$ cat src/rtl/store_lane_buffer.sv
// Store lane buffer: turns byte/half/word stores into word-aligned, lane-placed writes
// and queues them in a DEPTH-entry FIFO that drains in order. Macro: STORE_ALIGN_TRAP_EN.
module store_lane_buffer #(
  parameter int DEPTH = 2
) (
  input  logic        clk,
  input  logic        rst_n,
  input  logic        req_valid,
  output logic        req_ready,
  input  logic [31:0] req_addr,
  input  logic [31:0] req_data,
  input  logic [1:0]  req_size,
  output logic        mem_valid,
  input  logic        mem_ready,
  output logic [31:0] mem_addr,
  output logic [31:0] mem_wdata,
  output logic [3:0]  mem_be,
  output logic        addr_exc,
  output logic        empty
);

  localparam int PW = (DEPTH > 1) ? $clog2(DEPTH) : 1;
  localparam int CW = PW + 1;
  localparam logic [CW-1:0] FULL = CW'(DEPTH);
  localparam logic [PW-1:0] LAST = PW'(DEPTH - 1);

  // Both ports use valid/ready: a transfer happens on a rising edge where valid and
  // ready are both high; the source holds its payload stable until that edge.

  logic [PW-1:0] r_wr_ptr;
  logic [PW-1:0] r_rd_ptr;
  logic [CW-1:0] r_count;
  logic [29:0]   r_addr_q  [DEPTH];
  logic [31:0]   r_wdata_q [DEPTH];
  logic [3:0]    r_be_q    [DEPTH];

  logic [1:0]  w_off;
  logic [3:0]  w_be;
  logic [31:0] w_wdata;
  logic        w_trap;
  logic        w_accept;
  logic        w_push;
  logic        w_pop;

`ifdef STORE_ALIGN_TRAP_EN
  assign w_trap = ((req_size == 2'b01) & req_addr[0]) |
                  (req_size[1] & (req_addr[1:0] != 2'b00));
`else
  assign w_trap = 1'b0;
`endif

  always_comb begin
    w_off   = req_addr[1:0];
    w_be    = 4'b1111;
    w_wdata = req_data;
    case (req_size)
      2'b00: begin
        w_be    = 4'b0001 << w_off;
        w_wdata = {4{req_data[7:0]}};
      end
      2'b01: begin
`ifndef STORE_ALIGN_TRAP_EN
        w_off = {req_addr[1], 1'b0};
`endif
        w_be    = w_off[1] ? 4'b1100 : 4'b0011;
        w_wdata = {2{req_data[15:0]}};
      end
      default: begin
        w_be    = 4'b1111;
        w_wdata = req_data;
      end
    endcase
  end

  assign req_ready = (r_count != FULL);
  assign mem_valid = (r_count != '0);
  assign empty     = (r_count == '0);
  assign w_accept  = req_valid & req_ready;
  assign w_push    = w_accept & ~w_trap;
  assign w_pop     = mem_valid & mem_ready;

  assign mem_addr  = {r_addr_q[r_rd_ptr], 2'b00};
  assign mem_wdata = r_wdata_q[r_rd_ptr];
  assign mem_be    = r_be_q[r_rd_ptr];

  always_ff @(posedge clk or negedge rst_n) begin
    if (!rst_n) begin
      r_wr_ptr <= '0;
      r_rd_ptr <= '0;
      r_count  <= '0;
      for (int i = 0; i < DEPTH; i++) begin
        r_addr_q[i]  <= '0;
        r_wdata_q[i] <= '0;
        r_be_q[i]    <= '0;
      end
    end else begin
      if (w_push) begin
        r_addr_q[r_wr_ptr]  <= req_addr[31:2];
        r_wdata_q[r_wr_ptr] <= w_wdata;
        r_be_q[r_wr_ptr]    <= w_be;
        r_wr_ptr            <= (r_wr_ptr == LAST) ? '0 : r_wr_ptr + 1'b1;
      end
      if (w_pop) begin
        r_rd_ptr <= (r_rd_ptr == LAST) ? '0 : r_rd_ptr + 1'b1;
      end
      case ({w_push, w_pop})
        2'b10:   r_count <= r_count + 1'b1;
        2'b01:   r_count <= r_count - 1'b1;
        default: r_count <= r_count;
      endcase
    end
  end

`ifdef STORE_ALIGN_TRAP_EN
  logic r_exc;
  always_ff @(posedge clk or negedge rst_n) begin
    if (!rst_n) r_exc <= 1'b0;
    else        r_exc <= w_accept & w_trap;
  end
  assign addr_exc = r_exc;
`else
  assign addr_exc = 1'b0;
`endif

endmodule

$ cat config.mk
export PLATFORM = ihp-sg13g2
export DESIGN_NAME = store_lane_buffer
export DESIGN_NICKNAME = d
export VERILOG_FILES = /design/src/rtl/store_lane_buffer.sv
export SDC_FILE = /design/constraint.sdc
export NUM_CORES = 1
export LEC_CHECK = 0
export BUFFER_PORTS_ARGS = -buffer_cell sg13g2_buf_2
export CAP_MARGIN = 20
export CORE_MARGIN = 24
export CORE_UTILIZATION = 55
export DETAILED_ROUTE_END_ITERATION = 7
export PLACE_DENSITY = 0.92
export SETUP_SLACK_MARGIN = 0.4
export SYNTH_ARGS = -nofsm -noshare
export SYNTH_HDL_FRONTEND = slang
export SYNTH_SLANG_ARGS = --single-unit
$ cat constraint.sdc
create_clock -name clk -period 2.34 [get_ports clk]
set_input_delay 0.117 -clock clk [delete_from_list [all_inputs] [get_ports clk]]
set_output_delay 0.117 -clock clk [all_outputs]
set_load 0.05 [all_outputs]
==> metrics.md, run 1 <==
| Metric | Value |
|---|---|
| Grt total ovfl | `0` |
| Mapped Avg Cell Area | `27.4 um^2` |
| Relative slew slack | `0.818` |
| Worst-path maximum fanout | `7` |
| Vias per inst | `roughly 6.3` |
| Post-layout min period | `approximately 1.7 ns` |
| Clock Skew | `between 0.004 and 0.005 ns` |
| Max VDD drop | `about 7600 uV` |
| Starting Density | `0.573` |
| Buffer depth of the longest clock path | `3` |
| Crit end category | `primary output` |
| Pre-CTS setup slack | `around 0.9 ns` |
| Synth-to-Final Area Change | `29.0%` |
| Initial DRC count | `approximately 270` |
| Worst min-delay path class | `input pin to flop` |
| Die Footprint | `between 30000 and 40000 um^2` |
| Top cell type by total area after synthesis | `dfrbpq_1` |
| #FFs+latches synth | `136` |
| First-pass GRT wire length | `37600 um` |
| Period utilization | `0.717` |
| Die Ht | `roughly 190 um` |
| Via Count | `~4400` |
| Critical path class | `flop to primary output` |
| Largest net degree at the start of global routing | `17` |
| Most frequent cell after synthesis | `mux2_1` |
| Top-area cell type share of the netlist area | `0.572` |
| Layout Nets | `756` |
| Most frequently used flop master after synthesis | `dfrbpq_1` |
| P_int | `8.64 mW` |
| Proportion of layout cells with a drive suffix above 1 | `0.282` |
| Pwr per Cell Area | `828 nW/um^2` |
| IO Port Bufs | `about 140` |
| Setup TNS | `0 ns` |
| Cell with the largest stage delay on the worst path | `dfrbpq_1` |
| Placed insts | `595` |
| # IOs | `between 100 and 150` |
| Filler Cell Count | `between 700 and 800` |
| Max Slew Vio Count | `0` |
| CORE AREA | `20300 um^2` |
| Max Clock Freq | `just under 600 MHz` |
| Outcome | `finished with violations` |
| TritonCTS buffer count | `just under 50` |
| Multi-input combinational cell area | `roughly 4400 um^2` |
| Seq/Total Area, Yosys | `0.572` |
| RSZ-0062 raised after global routing | `false` |
| Synth Cell Area | `between 10000 and 15000 um^2` |
| Setup ws final | `about 0.66 ns` |
| TritonCTS Sinks | `136` |
| Crit-path cells | `buf_1 -> buf_1 -> mux2_1 -> buf_2` |
| Num tapcells | `0` |
| Leakage | `just under 500 nW` |
| Die width | `194 um` |
| Failing checks | `max-fanout violations` |
| Final cell count without fillers | `692` |
| Req. time, crit path | `2.22 ns` |
| Ranking of synthesized cells by area | `dfrbpq_1, mux2_1, buf_16, buf_8, buf_1` |
| All-Layer GR Usage | `0.0912` |
| Worst-path clk slew | `0.03 ns` |
| Final Wtd Congestion | `0.524` |
| Slew @ Worst Pin | `~0.46 ns` |
| Startpoint types | `flop` |
| Gate Count Post-Synth | `around 430` |
| Hold-fix buffers at CTS | `40` |
| Max-fanout violation count | `1` |
| Post-synth top cells | `mux2_1, dfrbpq_1, buf_1` |
| Flop pwr share | `0.415` |
| Post-DR wirelength/cell | `between 30 and 40 um` |
| Pwr Total | `between 10 and 15 mW` |
| # setup viols final | `0` |
| Root buf cell | `buf_8` |
| Crit path DAT | `approximately 1.6 ns` |
| Clock latency on the worst-skew pair | `~0.36 ns` |
| Largest stage delay, worst path | `0.31 ns` |
| Switch share | `0.305` |
| Drt first pass iters | `4` |
| Postcts setup bufs | `0` |
| Sw Pwr | `~3.8 mW` |
| Synth warn | `1` |
| Aggregate routed wire length | `approximately 25000 um` |
| Final-report hold violation count | `0` |
| PostCTS Resize Cnt | `0` |
| Ant. Diodes | `0` |
| CTS tree | `done` |
| Max-cap violations | `0` |
| DR DRC count | `0` |
| Routed Antenna Nets | `0` |
| H-tree Lvls | `5` |
| Clock share of power | `0.232` |
| CP most frequent cell | `buf_1` |
| Site row count | `37` |
| Combinational power share | `0.353` |
| Distinct cells, synth | `23` |
| Register Area | `roughly 6700 um^2` |
| Vias in the first global route | `a little under 5000` |
| Post-DP HPWL | `between 15000 and 20000 um` |
| Initial antenna violation count | `0` |
## kinds of logic (layout without fill, tap and decap cells)
logic type | Yosys count | after routing | synth area share
muxes | 230 | 230 | 0.358
DFF | 136 | 136 | 0.572
buffers and inverters | 34 | 298 | 0.0480
and+or+nand+nor | 13 | 13 | 0.0106
AOI/OAI and AO/OA | 10 | 10 | 0.00841
xor gates and xnor gates | 2 | 2 | 0.00249
other | 1 | 3 | 0.000623
## power groups by stage
stage	sequential, mW	combinational [mW]	clock [mW]
5_1_grt	5.25	4.64	3.02
6_report	5.16	4.39	2.88
2_1_floorplan	4.98	3.40	0
4_1_cts	5.15	4.43	2.90
3_3_place_gp	5.09	4.27	0
3_5_place_dp	5.16	4.35	0
## cell type report
class	count	area share
sequential	136	0.443
multi-input combinational	255	0.294
timing repair buffer	236	0.156
clock buffer	49	0.100
clock inverter	8	0.00290
inverter	5	0.00217
tie	3	0.00145
## critical path: cells and delay by family (launching register included)
kind	cells	cell delay, ns
buf+inv	3	0.66
flops	1	0.31
mux	1	0.23
## layout by cell type, fill, tap and decap left out, types with 3 or more instances in the layout
cell           synthesis  layout
a21oi_1                3       3
buf_2                  7     141
buf_1                  9      54
mux2_1               230     230
buf_8                  6      33
inv_1                  4      12
nor2_1                 3       3
dlygate4sd3_1          0      40
tielo                  1       3
o21ai_1                5       5
buf_16                 5      16
dfrbpq_1             136     136
## registers in the layout, summed over array words and instances (netlist names)
signal / count
r_wdata_q: 64
r_addr_q: 60
r_be_q: 8
r_count: 2
r_rd_ptr: 1
r_wr_ptr: 1
## worst paths after layout
kind                                         start                         to  slack (ns)  depth (start not counted)
setup / recovery              r_rd_ptr$_DFFE_PN0P_               mem_addr[18]        0.66                          4
hold / removal                        req_data[21]  r_wdata_q[21]$_DFFE_PN0P_        0.05                          3
setup reg to reg            r_count[0]$_DFFE_PN0P_   r_wdata_q[6]$_DFFE_PN0P_        0.86                          7
hold reg to reg            r_addr_q[2]$_DFFE_PN0P_    r_addr_q[2]$_DFFE_PN0P_        0.32                          1
max in group asynchronous                    rst_n    r_addr_q[6]$_DFFE_PN0P_        1.65                          4
min in group asynchronous                    rst_n  r_wdata_q[48]$_DFFE_PN0P_        0.14                          2
## per-stage QoR
step / area (um^2) / utilization / hold WS (ns)
3_3_place_gp: 12800 / 0.631 / 0.296
6_report: 15000 / 0.739 / 0.0506
4_1_cts: 15000 / 0.739 / 0.0199
2_1_floorplan: 11700 / - / 0.198
3_5_place_dp: 12800 / 0.631 / 0.302
5_1_grt: 15000 / 0.739 / 0.0298
## per-layer routing
metal / vias up / GRT usage / wire, um
Metal1: 2172 / - / -
Metal2: 2126 / 0.245 / 14600
Metal3: 68 / 0.131 / 9990
Metal4: 0 / 0.00216 / 546
Metal5: - / 0 / 0
(Power assumes the default switching activity.)
==> run 2, diff against run 1 <==
--- a/config.mk
+++ b/config.mk
@@ -5,12 +5,13 @@
 export SDC_FILE = /design/constraint.sdc
 export NUM_CORES = 1
 export LEC_CHECK = 0
+export ABC_AREA = 1
 export BUFFER_PORTS_ARGS = -buffer_cell sg13g2_buf_2
 export CAP_MARGIN = 20
 export CORE_MARGIN = 24
-export CORE_UTILIZATION = 55
+export CORE_UTILIZATION = 50
 export DETAILED_ROUTE_END_ITERATION = 7
-export PLACE_DENSITY = 0.92
+export PLACE_DENSITY = 0.88
 export SETUP_SLACK_MARGIN = 0.4
 export SYNTH_ARGS = -nofsm -noshare
 export SYNTH_HDL_FRONTEND = slang
==> constraint.sdc (replaced) <==
create_clock -name clk -period 1.5 [get_ports clk]
set_input_delay 0.075 -clock clk [delete_from_list [all_inputs] [get_ports clk]]
set_output_delay 0.075 -clock clk [all_outputs]
set_load 0.05 [all_outputs]
==> run 2 against run 1 <==
Against the previous run:
- the run still ends with max-fanout violations unresolved
- total power rose by 63%
- largest power group unchanged
- first-iteration DRC count increased by 44%
- combinational power up 78%
- via count up 41%
- die area rose by 10%
==> metrics.md, run 2 <==
| Metric | Value |
|---|---|
| Outcome | `finished with violations` |
| Failing checks | `max-fanout violations` |
| TritonCTS buffer count | `49` |
| Leakage | `between 600 and 700 nW` |
| DR DRC count | `0` |
| Relative slew slack | `0.900` |
| Distinct cells, synth | `20` |
| Site row count | `40` |
| Filler Cell Count | `937` |
| Vias in the first global route | `5976` |
| Seq/Total Area, Yosys | `0.551` |
| #FFs+latches synth | `~140` |
| TritonCTS Sinks | `136` |
| Top delay family on crit path | `buffers and inverters` |
| H-tree Lvls | `5` |
| Reg with most FFs | `r_wdata_q` |
| Crit path DAT | `1.13 ns` |
| Ant. Diodes | `0` |
| Drt first pass iters | `5` |
| Initial antenna violation count | `0` |
| Max VDD drop | `approximately 19000 uV` |
| Post-layout min period | `between 1 and 1.5 ns` |
| Period utilization | `0.802` |
| Synth-to-Final Area Change | `37.6%` |
| Metal4 routed WL | `approximately 1800 um` |
| Proportion of layout cells with a drive suffix above 1 | `0.243` |
| Root buf cell | `buf_8` |
| Aggregate routed wire length | `approximately 30000 um` |
| Placed insts | `roughly 900` |
| Die Ht | `slightly above 200 um` |
| Vias per inst | `around 6.0` |
| Die width | `between 200 and 250 um` |
| Critical path class | `flop to primary output` |
| Cell with the largest stage delay on the worst path | `dfrbpq_2` |
| RSZ-0062 raised after global routing | `true` |
| Largest stage delay, worst path | `0.22 ns` |
| Synth Cell Area | `12100 um^2` |
| Top-area cell type share of the netlist area | `0.551` |
| Num tapcells | `0` |
| Largest net degree at the start of global routing | `17` |
| Crit-path cells | `buf_8 -> buf_8 -> o21ai_1 -> buf_4` |
| Final Wtd Congestion | `around 0.58` |
| Most frequent cell after synthesis | `nand2_1` |
| Startpoint types | `flop` |
| Final cell count without fillers | `~1000` |
| Max Slew Vio Count | `0` |
| Ranking of synthesized cells by area | `dfrbpq_1, nand2_1, o21ai_1, mux2_1, inv_1` |
| Final-report hold violation count | `0` |
| Max Clock Freq | `roughly 830 MHz` |
| Req. time, crit path | `about 1.4 ns` |
| Grt total ovfl | `0` |
| Initial DRC count | `around 400` |
| Commonest cells after routing, fill and taps aside | `nand2_1, dfrbpq_1, o21ai_1, buf_2, inv_1` |
| Slew @ Worst Pin | `around 0.25 ns` |
| Wire length on Metal3 | `roughly 12000 um` |
| Max reg flops | `64` |
| Worst-path clk slew | `~0.020 ns` |
| # setup viols final | `0` |
| Max-fanout violation count | `1` |
| Top flop regs | `r_wdata_q x64, r_addr_q x60, r_be_q x8` |
| First-pass GRT wire length | `between 40000 and 50000 um` |
| Gate Count Post-Synth | `711` |
| Pre-CTS setup slack | `0.341 ns` |
| Layout Nets | `around 1100` |
| Worst min-delay path class | `input pin to flop` |
| Metal2 wire length | `between 15000 and 20000 um` |
| Via Count | `6144` |
| Clock Skew | `0.0231 ns` |
| Worst-path maximum fanout | `8` |
| CORE AREA | `between 20000 and 25000 um^2` |
| Post-DP HPWL | `19400 um` |
| Setup TNS | `0 ns` |
| Pwr per Cell Area | `roughly 1200 nW/um^2` |
| Clock latency on the worst-skew pair | `approximately 0.38 ns` |
| Die Footprint | `about 41000 um^2` |
| Commonest non-fill, non-tap cell in the layout | `nand2_1` |
| Top cell type by total area after synthesis | `dfrbpq_1` |
| CTS tree | `done` |
| # IOs | `142` |
| Setup ws final | `between 0.2 and 0.3 ns` |
| Mapped Avg Cell Area | `around 17 um^2` |
| Max-cap violations | `0` |
| Routed Antenna Nets | `0` |
| Synth warn | `1` |
| Buffer and inverter count on the worst path | `3` |
| Starting Density | `0.515` |
| Post-DR wirelength/cell | `around 29 um` |
| CP most frequent cell | `buf_8` |
| Crit end category | `primary output` |
| Buffer depth of the longest clock path | `3` |
| Post-synth top cells | `nand2_1, dfrbpq_1, o21ai_1` |
| Final Hold Slack | `about 0.018 ns` |
| IO Port Bufs | `138` |
| All-Layer GR Usage | `0.0922` |
| Most frequently used flop master after synthesis | `dfrbpq_1` |
## run 2: cell count changes after synthesis, sizes merged, moves of 4 or more
cell	change
nor2	+4
nand2	+236
o21ai	+124
mux2	-174
inv	+68
nand3	+18
buf	+18
## run 2: path summary, 6_finish.rpt
path                            cells past startpoint                         to  slack, ns                startpoint
worst max-delay path                                4                  mem_be[1]       0.30      r_rd_ptr$_DFFE_PN0P_
worst min-delay path                                5  r_wdata_q[28]$_DFFE_PN0P_       0.02              req_data[28]
worst max register to register                      8  r_wdata_q[48]$_DFFE_PN0P_       0.42    r_count[0]$_DFFE_PN0P_
worst min register to register                      2   r_addr_q[58]$_DFFE_PN0P_       0.29  r_addr_q[58]$_DFFE_PN0P_
max in group asynchronous                           4  r_wdata_q[17]$_DFFE_PN0P_       0.63                     rst_n
min in group asynchronous                           2  r_wdata_q[27]$_DFFE_PN0P_       0.33                     rst_n
## run 2: final cells by class
type                            count  area (um^2)  area share
Tie cell                            3         21.8     0.00131
Multi-Input combinational cell    454         4260       0.256
Sequential cell                   136         6670       0.401
Clock inverter                      8         43.5     0.00262
Clock buffer                       49         1500      0.0905
Timing Repair Buffer              303         3730       0.224
Inverter                           73          403      0.0242
## run 2: cell families after synthesis
kind of cell	after synthesis	synth area share
mux	56	0.0841
simple gates	264	0.163
xor+xnor	2	0.00240
buf+inv	120	0.0993
compound gates	132	0.0996
flops	136	0.551
other cells	1	0.000601
## run 2: stage by stage
step	power, mW	util	cell area [um^2]
global route	21.0	0.709	16600
global placement	14.0	0.568	13300
CTS	19.6	0.694	16300
floorplan	12.5	-	12100
detailed placement	14.2	0.568	13300
finish	20.2	0.709	16600
## run 2: worst register-to-register path, stage delays in order, from the launching register on
cell      delay, ns
dfrbpq_2       0.21
inv_4          0.04
nand2_2        0.05
nand2_2        0.08
nor2_2         0.15
buf_8          0.12
buf_4          0.11
nand2_1        0.09
o21ai_1        0.08
## run 2: routing by layer
| layer | up-vias | GRT usage | share of wire |
|---|---|---|---|
| Metal1 | 3003 | - | - |
| Metal2 | 2866 | 0.239 | 0.53 |
| Metal4 | 0 | 0.00465 | 0.060 |
| Metal5 | - | 0 | 0 |
| Metal3 | 275 | 0.137 | 0.41 |
## run 2: timing repair
action                                  CTS  global route
endpoints found under the setup margin  144           166
pin swaps                                 4             2
setup buffers                             4            10
gates resized for setup                  97            49
hold buffers                             54             0
hold endpoints to repair                105             0
## run 2: power by group
| group | internal (mW) | total, mW | switching [mW] |
|---|---|---|---|
| registers | 7.26 | 7.89 | 0.622 |
| logic | 3.29 | 7.81 | 4.52 |
| clock network | 3.17 | 4.51 | 1.34 |
| total | 13.7 | 20.2 | 6.48 |
==> run 3, diff against run 2 <==
==> constraint.sdc (replaced) <==
create_clock -name clk -period 1.1 [get_ports clk]
set_input_delay 0.055 -clock clk [delete_from_list [all_inputs] [get_ports clk]]
set_output_delay 0.055 -clock clk [all_outputs]
set_load 0.05 [all_outputs]
==> run 3 against run 2 <==
Against the previous run:
- the run ends with max-fanout violations, negative setup slack unresolved
- clock skew shrank 0.016 ns
- flip-flop and latch count is the same
- core utilization grew 16 points
- worst hold slack gained 0.017 ns
- sequential share of layout area shrank 7.4 points
- die area is the same
- cell area grew 23%
- routed wire length grew 34%
- first-iteration DRC count grew 120%
- highest routed layer is now Metal5
==> metrics.md, run 3 (synthesis gave the netlist of run 2 again) <==
| Metric | Value |
|---|---|
| Aggregate routed wire length | `approximately 40000 um` |
| # setup viols final | `between 60 and 70` |
| All-Layer GR Usage | `0.115` |
| Worst reg2reg path depth | `9` |
| Placed cell area | `approximately 14000 um^2` |
| Ant. Diodes | `0` |
| Max VDD drop | `~16000 uV` |
| FF-to-FF Start | `r_count[0]$_DFFE_PN0P_` |
| Pwr Total | `approximately 33 mW` |
| DR DRC count | `0` |
| Synth-to-Final Area Change | `68.9%` |
| # IOs | `roughly 140` |
| Wire length on Metal3 | `around 15000 um` |
| Grt total ovfl | `0` |
| Via Count | `about 7000` |
| Outcome | `finished with violations` |
| Max-cap violations | `0` |
| Starting Density | `0.515` |
| TritonCTS Sinks | `136` |
| Final-report hold violation count | `0` |
| Worst min-delay path class | `input pin to flop` |
| R2R Setup Slk | `approximately 0.01 ns` |
| Max-fanout violation count | `1` |
| Leakage | `495 nW` |
| Period utilization | `1.10` |
| Post-DP HPWL | `roughly 20000 um` |
| Max reg flops | `64` |
| Buffer depth of the longest clock path | `3` |
| Largest net degree at the start of global routing | `17` |
| Crit end category | `primary output` |
| H-tree Lvls | `5` |
| Startpoint types | `flop` |
| Crit path launch | `r_rd_ptr$_DFFE_PN0P_` |
| Clock latency on the worst-skew pair | `~0.38 ns` |
| Failing checks | `max-fanout violations, negative setup slack` |
| IO Port Bufs | `roughly 140` |
| Vias per inst | `about 6.6` |
| Drt first pass iters | `5` |
| Slew @ Worst Pin | `approximately 0.31 ns` |
| Critical path class | `flop to primary output` |
| Commonest non-fill, non-tap cell in the layout | `nand2_2` |
| Die Ht | `around 200 um` |
| Worst-path clk slew | `approximately 0.030 ns` |
| Num tapcells | `0` |
| Initial DRC count | `roughly 880` |
| Root buf cell | `buf_8` |
| Crit path DAT | `roughly 1.2 ns` |
| CP endpoint | `mem_be[1]` |
| Top flop regs | `r_wdata_q x64, r_addr_q x60, r_be_q x8` |
| Fin area | `20400 um^2` |
| Worst-path maximum fanout | `7` |
| Final cell count without fillers | `~1100` |
| Routed Antenna Nets | `0` |
| Metal4 routed WL | `3780 um` |
| Critical R2R Capture | `r_be_q[5]$_DFFE_PN0P_` |
| CTS tree | `done` |
| Clock Skew | `just over 0.007 ns` |
| Setup ws final | `-0.113 ns` |
| Die Footprint | `roughly 41000 um^2` |
| Max Clock Freq | `about 800 MHz` |
| Placed insts | `905` |
| Post-DR wirelength/cell | `roughly 38 um` |
| Pwr per Cell Area | `~1600 nW/um^2` |
| Reg with most FFs | `r_wdata_q` |
| Initial antenna violation count | `0` |
| Die width | `203 um` |
| Proportion of layout cells with a drive suffix above 1 | `0.471` |
| CORE AREA | `about 23000 um^2` |
| Metal2 wire length | `approximately 21000 um` |
| Commonest cells after routing, fill and taps aside | `nand2_2, dfrbpq_1, o21ai_1, buf_8, nand2_1` |
| Vias in the first global route | `roughly 6600` |
| Final Wtd Congestion | `around 0.56` |
| Post-layout min period | `between 1 and 1.5 ns` |
| TritonCTS buffer count | `just under 50` |
| Layout Nets | `approximately 1100` |
| First-pass GRT wire length | `around 53000 um` |
| Max Slew Vio Count | `0` |
| Relative slew slack | `0.877` |
| Site row count | `40` |
| Req. time, crit path | `approximately 1.0 ns` |
| Final Hold Slack | `0.0347 ns` |
| RSZ-0062 raised after global routing | `true` |
==> run 3: final cells by class <==
type	instances	area, um^2
timing repair buffer	349	6950
sequential	136	6670
clock buffer	49	1500
multi-input combinational	454	4810
inverter	73	405
tie	3	21.8
clock inverter	8	43.5
fill	579	3040
==> run 3: stage by stage <==
stage               worst slack (ns)  utilization  setup TNS, ns
floorplan                      0.221            -              0
global placement               0.123        0.586              0
detailed placement            0.0727        0.586              0
CTS                          -0.0981        0.821          -4.45
global route                  -0.164        0.870          -7.51
finish                        -0.113        0.870          -4.02
==> run 3: what timing repair did <==
action | CTS | global route
hold buffers | 53 | 1
endpoints found under the hold margin | 101 | 1
setup buffers | 34 | 22
resized for setup | 353 | 108
setup endpoints to repair | 202 | 205
pin swaps | 48 | 39
==> run 3: critical path, cell delays in order (launching register included) <==
cell and delay [ns]:
dfrbpq_2 0.21, buf_16 0.10, buf_16 0.08, buf_16 0.08, o21ai_1 0.13, buf_4 0.18
==> run 3: routing by layer <==
| layer | GRT usage | vias up | part of all wire |
|---|---|---|---|
| Metal1 | - | 3112 | - |
| Metal4 | 0.00857 | 4 | 0.094 |
| Metal5 | 0 | - | 0.00062 |
| Metal2 | 0.319 | 3411 | 0.53 |
| Metal3 | 0.152 | 495 | 0.37 |
==> run 3: how the worst min path moves through the flow <==
stage                            start                         to  cells past startpoint
after floorplan                  rst_n    r_addr_q[0]$_DFFE_PN0P_                      0
after global placement     req_addr[4]   r_addr_q[32]$_DFFE_PN0P_                      3
after detailed placement   req_addr[5]    r_addr_q[3]$_DFFE_PN0P_                      3
after CTS                  req_data[9]  r_wdata_q[41]$_DFFE_PN0P_                      5
after global routing      req_data[28]  r_wdata_q[28]$_DFFE_PN0P_                      5
final                     req_data[23]  r_wdata_q[23]$_DFFE_PN0P_                      5
==> run 3: where the power goes <==
| part | switching, mW | internal [mW] |
|---|---|---|
| combinational | 7.57 | 8.39 |
| sequential | 1.10 | 9.91 |
| clock | 2.03 | 4.33 |
